### src/rtl/bcd_pkg.sv
// Shared BCD constants and helpers for the N-digit decade counter.
// Digit validity and the MSB-first magnitude compare live here.
package bcd_pkg;

    localparam int BCD_W = 4;
    localparam logic [3:0] BCD_MAX = 4'd9;
    localparam int BCD_MAX_DIGITS = 8;

    function automatic logic bcd_valid(input logic [3:0] digit);
        return digit <= BCD_MAX;
    endfunction

    // Operands are zero-extended to 8 digits; only the low digits count.
    function automatic logic bcd_ge(
        input logic [4*BCD_MAX_DIGITS-1:0] a,
        input logic [4*BCD_MAX_DIGITS-1:0] b,
        input int digits
    );
        logic decided;
        logic result;
        decided = 1'b0;
        result = 1'b1;
        for (int i = BCD_MAX_DIGITS - 1; i >= 0; i--) begin
            if (i < digits && !decided) begin
                if (a[4*i+:4] != b[4*i+:4]) begin
                    decided = 1'b1;
                    result = a[4*i+:4] > b[4*i+:4];
                end
            end
        end
        return result;
    endfunction

endpackage

### src/rtl/bcd_digit.sv
// One decade stage: computes the next digit value and the carry/borrow
// passed to the next more significant digit.
module bcd_digit
    import bcd_pkg::*;
(
    input  logic [3:0] d,
    input  logic [3:0] ld_digit,
    input  logic       step_in,
    input  logic       up,
    input  logic       clear,
    input  logic       load,
    output logic [3:0] next,
    output logic       step_out
);

    always_comb begin
        next = d;
        step_out = 1'b0;
        if (clear) begin
            next = 4'd0;
        end else if (load) begin
            next = ld_digit;
        end else if (step_in) begin
            if (up) begin
                if (d >= BCD_MAX) begin
                    next = 4'd0;
                    step_out = 1'b1;
                end else begin
                    next = d + 4'd1;
                end
            end else begin
                if (d == 4'd0) begin
                    next = BCD_MAX;
                    step_out = 1'b1;
                end else begin
                    next = d - 4'd1;
                end
            end
        end
    end

endmodule

### src/rtl/bcd_counter_ndigit.sv
// Cascaded up/down BCD counter with parallel load and a runtime BCD
// limit; count range is 0..limit and wraps in both directions.
module bcd_counter_ndigit
    import bcd_pkg::*;
#(
    parameter int DIGITS = 2
) (
    input  logic                clk,
    input  logic                reset,
    input  logic                en,
    input  logic                up,
    input  logic                load,
    input  logic [4*DIGITS-1:0] load_val,
    input  logic [4*DIGITS-1:0] limit,
    output logic [4*DIGITS-1:0] count,
    output logic                wrap,
    output logic                load_err
);

    localparam int W = BCD_W * DIGITS;
    localparam int PW = BCD_W * BCD_MAX_DIGITS;

    logic [W-1:0]    san_load;
    logic [W-1:0]    san_limit;
    logic [W-1:0]    ld_word;
    logic [W-1:0]    count_nxt;
    logic [DIGITS-1:0] bad_digit;
    logic [DIGITS:0] step;
    logic            at_top;
    logic            at_zero;
    logic            wrap_up;
    logic            wrap_dn;
    logic            wrap_evt;
    logic            clear;
    logic            dload;
    logic            unused_carry;

    for (genvar i = 0; i < DIGITS; i++) begin : g_san
        assign bad_digit[i] = !bcd_valid(load_val[4*i+:4]);
        assign san_load[4*i+:4] =
            bad_digit[i] ? 4'd0 : load_val[4*i+:4];
        assign san_limit[4*i+:4] =
            bcd_valid(limit[4*i+:4]) ? limit[4*i+:4] : 4'd0;
    end

    assign at_top = bcd_ge(PW'(count), PW'(limit), DIGITS);
    assign at_zero = (count == '0);

    assign wrap_up = en && up && at_top;
    assign wrap_dn = en && !up && at_zero;
    assign wrap_evt = !load && (wrap_up || wrap_dn);

    // Wrap to zero is a clear; wrap downward reloads the sanitised limit.
    assign clear = reset || (!load && wrap_up);
    assign dload = load || wrap_dn;
    assign ld_word = load ? san_load : san_limit;

    assign step[0] = en && !load && !reset && !wrap_up && !wrap_dn;
    assign unused_carry = step[DIGITS];

    for (genvar i = 0; i < DIGITS; i++) begin : g_dig
        bcd_digit u_digit (
            .d        (count[4*i+:4]),
            .ld_digit (ld_word[4*i+:4]),
            .step_in  (step[i]),
            .up       (up),
            .clear    (clear),
            .load     (dload),
            .next     (count_nxt[4*i+:4]),
            .step_out (step[i+1])
        );
    end

    always_ff @(posedge clk) begin
        if (reset) begin
            count <= '0;
            wrap <= 1'b0;
            load_err <= 1'b0;
        end else begin
            count <= count_nxt;
            wrap <= wrap_evt;
            load_err <= load && (|bad_digit);
        end
    end

endmodule
### config.mk
export PLATFORM = asap7
export DESIGN_NAME = bcd_counter_ndigit
export DESIGN_NICKNAME = d
export VERILOG_FILES = /design/src/rtl/bcd_pkg.sv /design/src/rtl/bcd_digit.sv /design/src/rtl/bcd_counter_ndigit.sv
export SDC_FILE = /design/constraint.sdc
export NUM_CORES = 1
export LEC_CHECK = 0
export BUFFER_PORTS_ARGS = -buffer_cell BUFx2_ASAP7_75t_R
export CELL_PAD_IN_SITES_DETAIL_PLACEMENT = 1
export CELL_PAD_IN_SITES_GLOBAL_PLACEMENT = 1
export CORE_MARGIN = 1
export CORE_UTILIZATION = 30
export CORNER = BC
export DETAILED_ROUTE_END_ITERATION = 10
export PLACE_DENSITY = 0.58
export SLEW_MARGIN = 20
export SYNTH_ARGS = -nofsm -noshare
export SYNTH_HDL_FRONTEND = slang
export SYNTH_SLANG_ARGS = --single-unit
export TNS_END_PERCENT = 1
### constraint.sdc
# times in ps, capacitances in fF
create_clock -name clk -period 710 [get_ports clk]
set_clock_uncertainty 20 [all_clocks]
set_input_delay 142 -clock clk [delete_from_list [all_inputs] [get_ports clk]]
set_output_delay 142 -clock clk [all_outputs]
set_load 1 [all_outputs]
==> Word-level counts from Yosys, hierarchy flattened <==
Index checks and enable logic that the tools add are counted.
{ "classes": {"order_cmp": 8, "muxes": 25, "n_div": 0, "bitwise": 0, "eq_ne": 2, "reduce_logical": 28, "addsub": 4, "shifts": 0, "n_mul": 0} }
{ "ops": {"columns": ["cell", "n"], "rows": [
  ["4-bit two-way mux", 14],
  ["4-bit less-or-equal comparator, second input constant", 4],
  ["1-bit logical AND", 11],
  ["1-bit two-way mux", 10],
  ["4-bit by 1-bit adder with 4-bit output, second input constant", 2],
  ["4-bit >= comparator, second input constant", 2],
  ["4-bit > comparator", 2],
  ["4-bit zero test", 2],
  ["8-bit zero test", 1],
  ["8-bit two-way mux", 1],
  ["4-bit inequality test", 2],
  ["4-bit by 1-bit subtractor with 4-bit output, second input constant", 2],
  ["1-bit zero test", 7],
  ["2-bit nonzero test", 2],
  ["2-bit OR reduction", 2],
  ["1-bit logical OR", 3]
]} }
{ "word_totals": {"ram_bits": 0, "output_inout_bits": 10, "romBits": 0, "reg_bits": 10, "memories": 0, "latch_bits": 0, "elab_cells": 71} }

==> Logic depth before layout (Yosys ltp) <==
{ "depth": {"depth_word": 13, "depth_mapped": 8, "mapped_depth_nobuf": 6} }

==> Cells and area by module <==
From an unflattened synthesis, not the netlist that was laid out.
{ "unflattened": {"cells_unflattened": 195, "area_unflattened_um2": 20.339} }
{ "by_module_without_submodules": {"columns": ["mod", "cells_each", "seq_area_each_um2", "area_each_um2", "instances"], "rows": [
  ["bcd_counter_ndigit", 95, 2.916, 10.833, 1],
  ["bcd_digit", 50, 0.000, 4.753, 2]
]} }

==> Least setup slack after synthesis <==
Ideal clock, no wire load.
{ "synth_path": {"path_kind": "input to register", "from": "input up", "to": "register count[0]", "arrival_ps": 287.6, "slack_ps": 387.2, "required_ps": 674.8, "cell_stages": 7, "n_path_buf": 1, "setup_time_ps": 15.2, "cell_sequence": "BUFx2 > NAND2x1 > OR5x1 > NAND3x1 > AND2x4 > AND3x1 > OA31x2"} }
{ "synth_via": {"elab_chain_len": 6, "elab_cells_between_ends": 17, "cone_classes": "mux: 3; reduce/logical: 14"} }
{ "synth_rtl": {"columns": ["element", "line", "rtl"], "rows": [
  ["from (decl)", "bcd_counter_ndigit.sv:11", "input logic up,"],
  ["1-bit logical AND or 1-bit zero test (tied branches)", "bcd_counter_ndigit.sv:49, bcd_counter_ndigit.sv:50", null],
  ["1-bit logical AND, on equally long branches", "bcd_counter_ndigit.sv:49, bcd_counter_ndigit.sv:50", null],
  ["1-bit zero test or 1-bit logical AND (tied branches)", "bcd_counter_ndigit.sv:58, bcd_counter_ndigit.sv:50", null],
  ["1-bit logical AND or 1-bit zero test (tied branches)", "bcd_counter_ndigit.sv:58", "assign step[0] = en && !load && !reset && !wrap_up && !wrap_dn;"],
  ["1-bit logical AND", "bcd_counter_ndigit.sv:58", null],
  ["2-bit nonzero test (no source line)", null, null],
  ["to (signal assigned)", "bcd_counter_ndigit.sv:80", "count <= count_nxt;"],
  ["to (decl)", "bcd_counter_ndigit.sv:15", "output logic [4*DIGITS-1:0] count,"]
]} }
Several ways; a longest one is shown, not always the timed one. The select of a mux whose other input is x is not followed.
A chain may end at the register's enable or synchronous reset.

==> Worst setup path in the final report <==
{ "layout_path": {"from": "input up", "to": "register count[5]"} }
{ "layout_via": {"elab_chain_len": 9, "elab_cells_between_ends": 21, "cone_classes": "mux: 7; reduce/logical: 14"} }
{ "layout_rtl": {"columns": ["element", "line", "rtl"], "rows": [
  ["1-bit logical AND or 1-bit zero test (tied branches)", "bcd_counter_ndigit.sv:49, bcd_counter_ndigit.sv:50", null],
  ["1-bit logical AND, on equally long branches", "bcd_counter_ndigit.sv:49, bcd_counter_ndigit.sv:50", null],
  ["1-bit zero test or 1-bit logical AND (tied branches)", "bcd_counter_ndigit.sv:58, bcd_counter_ndigit.sv:50", null],
  ["1-bit logical AND or 1-bit zero test (tied branches)", "bcd_counter_ndigit.sv:58", null],
  ["1-bit logical AND", "bcd_counter_ndigit.sv:58", null],
  ["1-bit two-way mux", "bcd_digit.sv:23", "end else if (step_in) begin"],
  ["1-bit two-way mux", "bcd_digit.sv:21", "end else if (load) begin"],
  ["1-bit two-way mux", "bcd_digit.sv:19", "if (clear) begin"],
  ["2-bit nonzero test (no source line)", null, null]
]} }
Several ways; a longest one is shown, not always the timed one. The select of a mux whose other input is x is not followed.

==> flow_summary.ini <==
[clock_tree]
path_clk_slew_ps = 15
root_buffer = BUFx2
cts_resized = 0
numCtsBuffers = 3
clkSinkCount = 10
cts_max_path_buffers = 2
clkLatencyLatePin_ps = 30
cts_setup_buffers = 0
cts_tree = built
h-tree-depth = 1
postCtsHoldBufs = 0

[timing]
worstMarginPinSlew_ps = 82.08
relSlewSlack_pct = 74.35
min_period_ps = 339.2
totalNegativeSetupSlack_ps = 0
post-route-period-util_pct = 47.78
setup_viol = 0
finalMaxSlewViolations = 0
timing.final.ws_setup_ps = 370.8
fmax_mhz = 2948
rsz0062_at_grt = no
finalHoldViolCount = 0

[yosys]
synth_area_sq_um = 21.21
syn_area_per_cell_sq_um = 0.1122
ys_seq_area_share_pct = 13.75
yosys_warnings = 1
synth_cell_types = 42
synth_nets = 210
ys_ff_latch = 10
syn_inst = 189

[route]
route.detailed.vias_per_inst = 6.431
drt-initial-drc-count = 7
post-route-drc-count = 0
via_count = 1730
wl_um = 513
antenna_left = 0
wl_per_cell_um = 1.907
firstDrtPassIters = 4

[die]
start_util_pct = 31.29
ioPinCount = 31
die_x_um = 10.41
num_rows = 30
coreArea_sq_um = 67.80
dieArea_sq_um = 108.3
die_y_um = 10.41

[setup_path]
path_cells = BUFx2 -> INVx1 -> AND5x2 -> NOR2x2 -> OR3x1 -> OA211x2 -> OA21x2
cp-start-kind = primary input
critical_path_buf_inv_count = 2
critical_path_class = in -> reg
path_max_fanout = 21
critPathArrivalTime_ps = 348
slowest_delay_ps = 41
worst_ep_required_time_ps = 719
cp_slowest_cell = AND5x2
cp-end-kind = flip-flop
path_delay_family = simple AND/OR/NAND/NOR gates

[global_routing]
grt_pass1_wl_um = 837
first_global_vias = 1737
grt_usage_pct = 5.975
grt_max_degree = 22
overflow = 0

[power_and_ir_drop]
peakVddDrop_mv = 0.5133
powerDensity_nw_per_um2 = 3838
p_sw_share_pct = 39.21
leakagePower_uw = 0.01521
p_int_uw = 54.99
power.switching_uw = 35.48
seq_power_share_pct = 33.5
power.share.clock_pct = 15.0
p_total_uw = 90.49
combinationalPowerShare_pct = 51.5

[place]
post_dp_cell_area_sq_um = 23.36
portBuffers = 30
gp_congestion = 0.5380
dpl.hpwl_um = 406.1
placedCellCount = 266
dp_slack_ps = 337.5

[layout]
final_common_cell = BUFx2
instances_no_fill = 269
nFillCells = 428
design_area_sq_um = 23.58
drive_gt1_share_pct = 41.63
layout_common_cells = 33 x BUFx2, 19 x INVx1, 16 x AND3x1, 16 x OR3x1, 13 x NOR2x1
antenna_cells = 0
syn_to_final_growth_pct = 11.13
nets = 232

[outcome]
run_status = completed

[run]
maxCapViolCount = 0

[hold_path]
min_path_type = reg -> reg
==> worst paths after layout <==
check,from,endpoint,slack (ps),depth (start not counted)
min,count[3],count[3],64,2
max reg2reg,count[4],count[5],436,6
min reg2reg,count[3],count[3],64,2
max,up,count[5],371,7
==> kinds of logic after synthesis <==
| logic type | count (synthesis) | synth area share (%) |
|---|---|---|
| DFF | 10 | 13.75 |
| buffers and inverters | 34 | 12.92 |
| and+or+nand+nor | 89 | 40.62 |
| xor gates and xnor gates | 7 | 5.498 |
| AOI/OAI and AO/OA | 49 | 27.22 |
==> metrics by stage <==
stage / util, % / hold WS [ps]
after detailed placement: 34.45 / 63.63
after floorplan: - / 53.49
after CTS: 34.77 / 64.31
final: 34.77 / 64.27
after global routing: 34.77 / 66.76
after global placement: 34.45 / 64.42
==> flip-flops by register name (all words and copies together) (netlist names) <==
register / count
count: 8
load_err: 1
wrap: 1
==> metal layers <==
layer  global-route usage (%)  wire, um  vias to the layer above
M4                      1.072        27                       20
M5                      2.460        21                        0
M3                      11.53       240                       74
M1                          -         -                      704
M6                          0         0                        0
M2                      13.99       223                      932
M7                          0         0                        -
==> worst min-delay path, delay by kind of cell (launching register included) <==
family	cells	cell delay, ps
AO/OA/AOI/OAI	1	23
flip-flops	1	63
AND/OR/NAND/NOR	1	9
==> power by group through the flow <==
stage	Clock, uW	Sequential, uW	Combinational [uW]
after floorplan	0	25.9	47.0
after global routing	14.5	30.8	48.7
after CTS	13.8	30.4	46.9
final	13.6	30.3	46.6
after detailed placement	0	31.1	46.8
after global placement	0	31.2	46.7
==> cell usage after synthesis (all sizes together) <==
master	number	share of area, %
AOI211	3	2.5
AOI22	2	1.4
AND4	6	3.0
OA31	1	1.0
AOI21	4	2.2
BUF	13	8.5
OA21	11	5.3
AND5	1	1.4
AO22	1	0.62
NOR2	14	6.0
NOR3	1	0.76
NAND3	2	1.5
AND2	9	4.3
OR5	2	1.1
OR2	9	3.8
XNOR2	3	2.4
OA211	10	5.5
INV	21	4.5
OA22	1	0.69
XOR2	4	3.1
OAI22	2	1.4
OAI21	1	0.55
AO32	3	1.6
AO21	9	3.8
AO221	1	0.69
NAND2	10	4.1
OR3	18	7.6
AND3	17	7.1
DFFHQN	10	14
==> final cells by class <==
type                    instances  area (sq um)  area share [%]
multi-input cells             145         15.56           65.99
flip-flops and latches         10         2.916           12.37
repair buffers                 30         2.187           9.276
well taps                      60         1.750           7.421
inverters                      21        0.9477           4.020
clock buffers                   3        0.2187          0.9276
No activity file was read; power rests on OpenSTA's default activity.
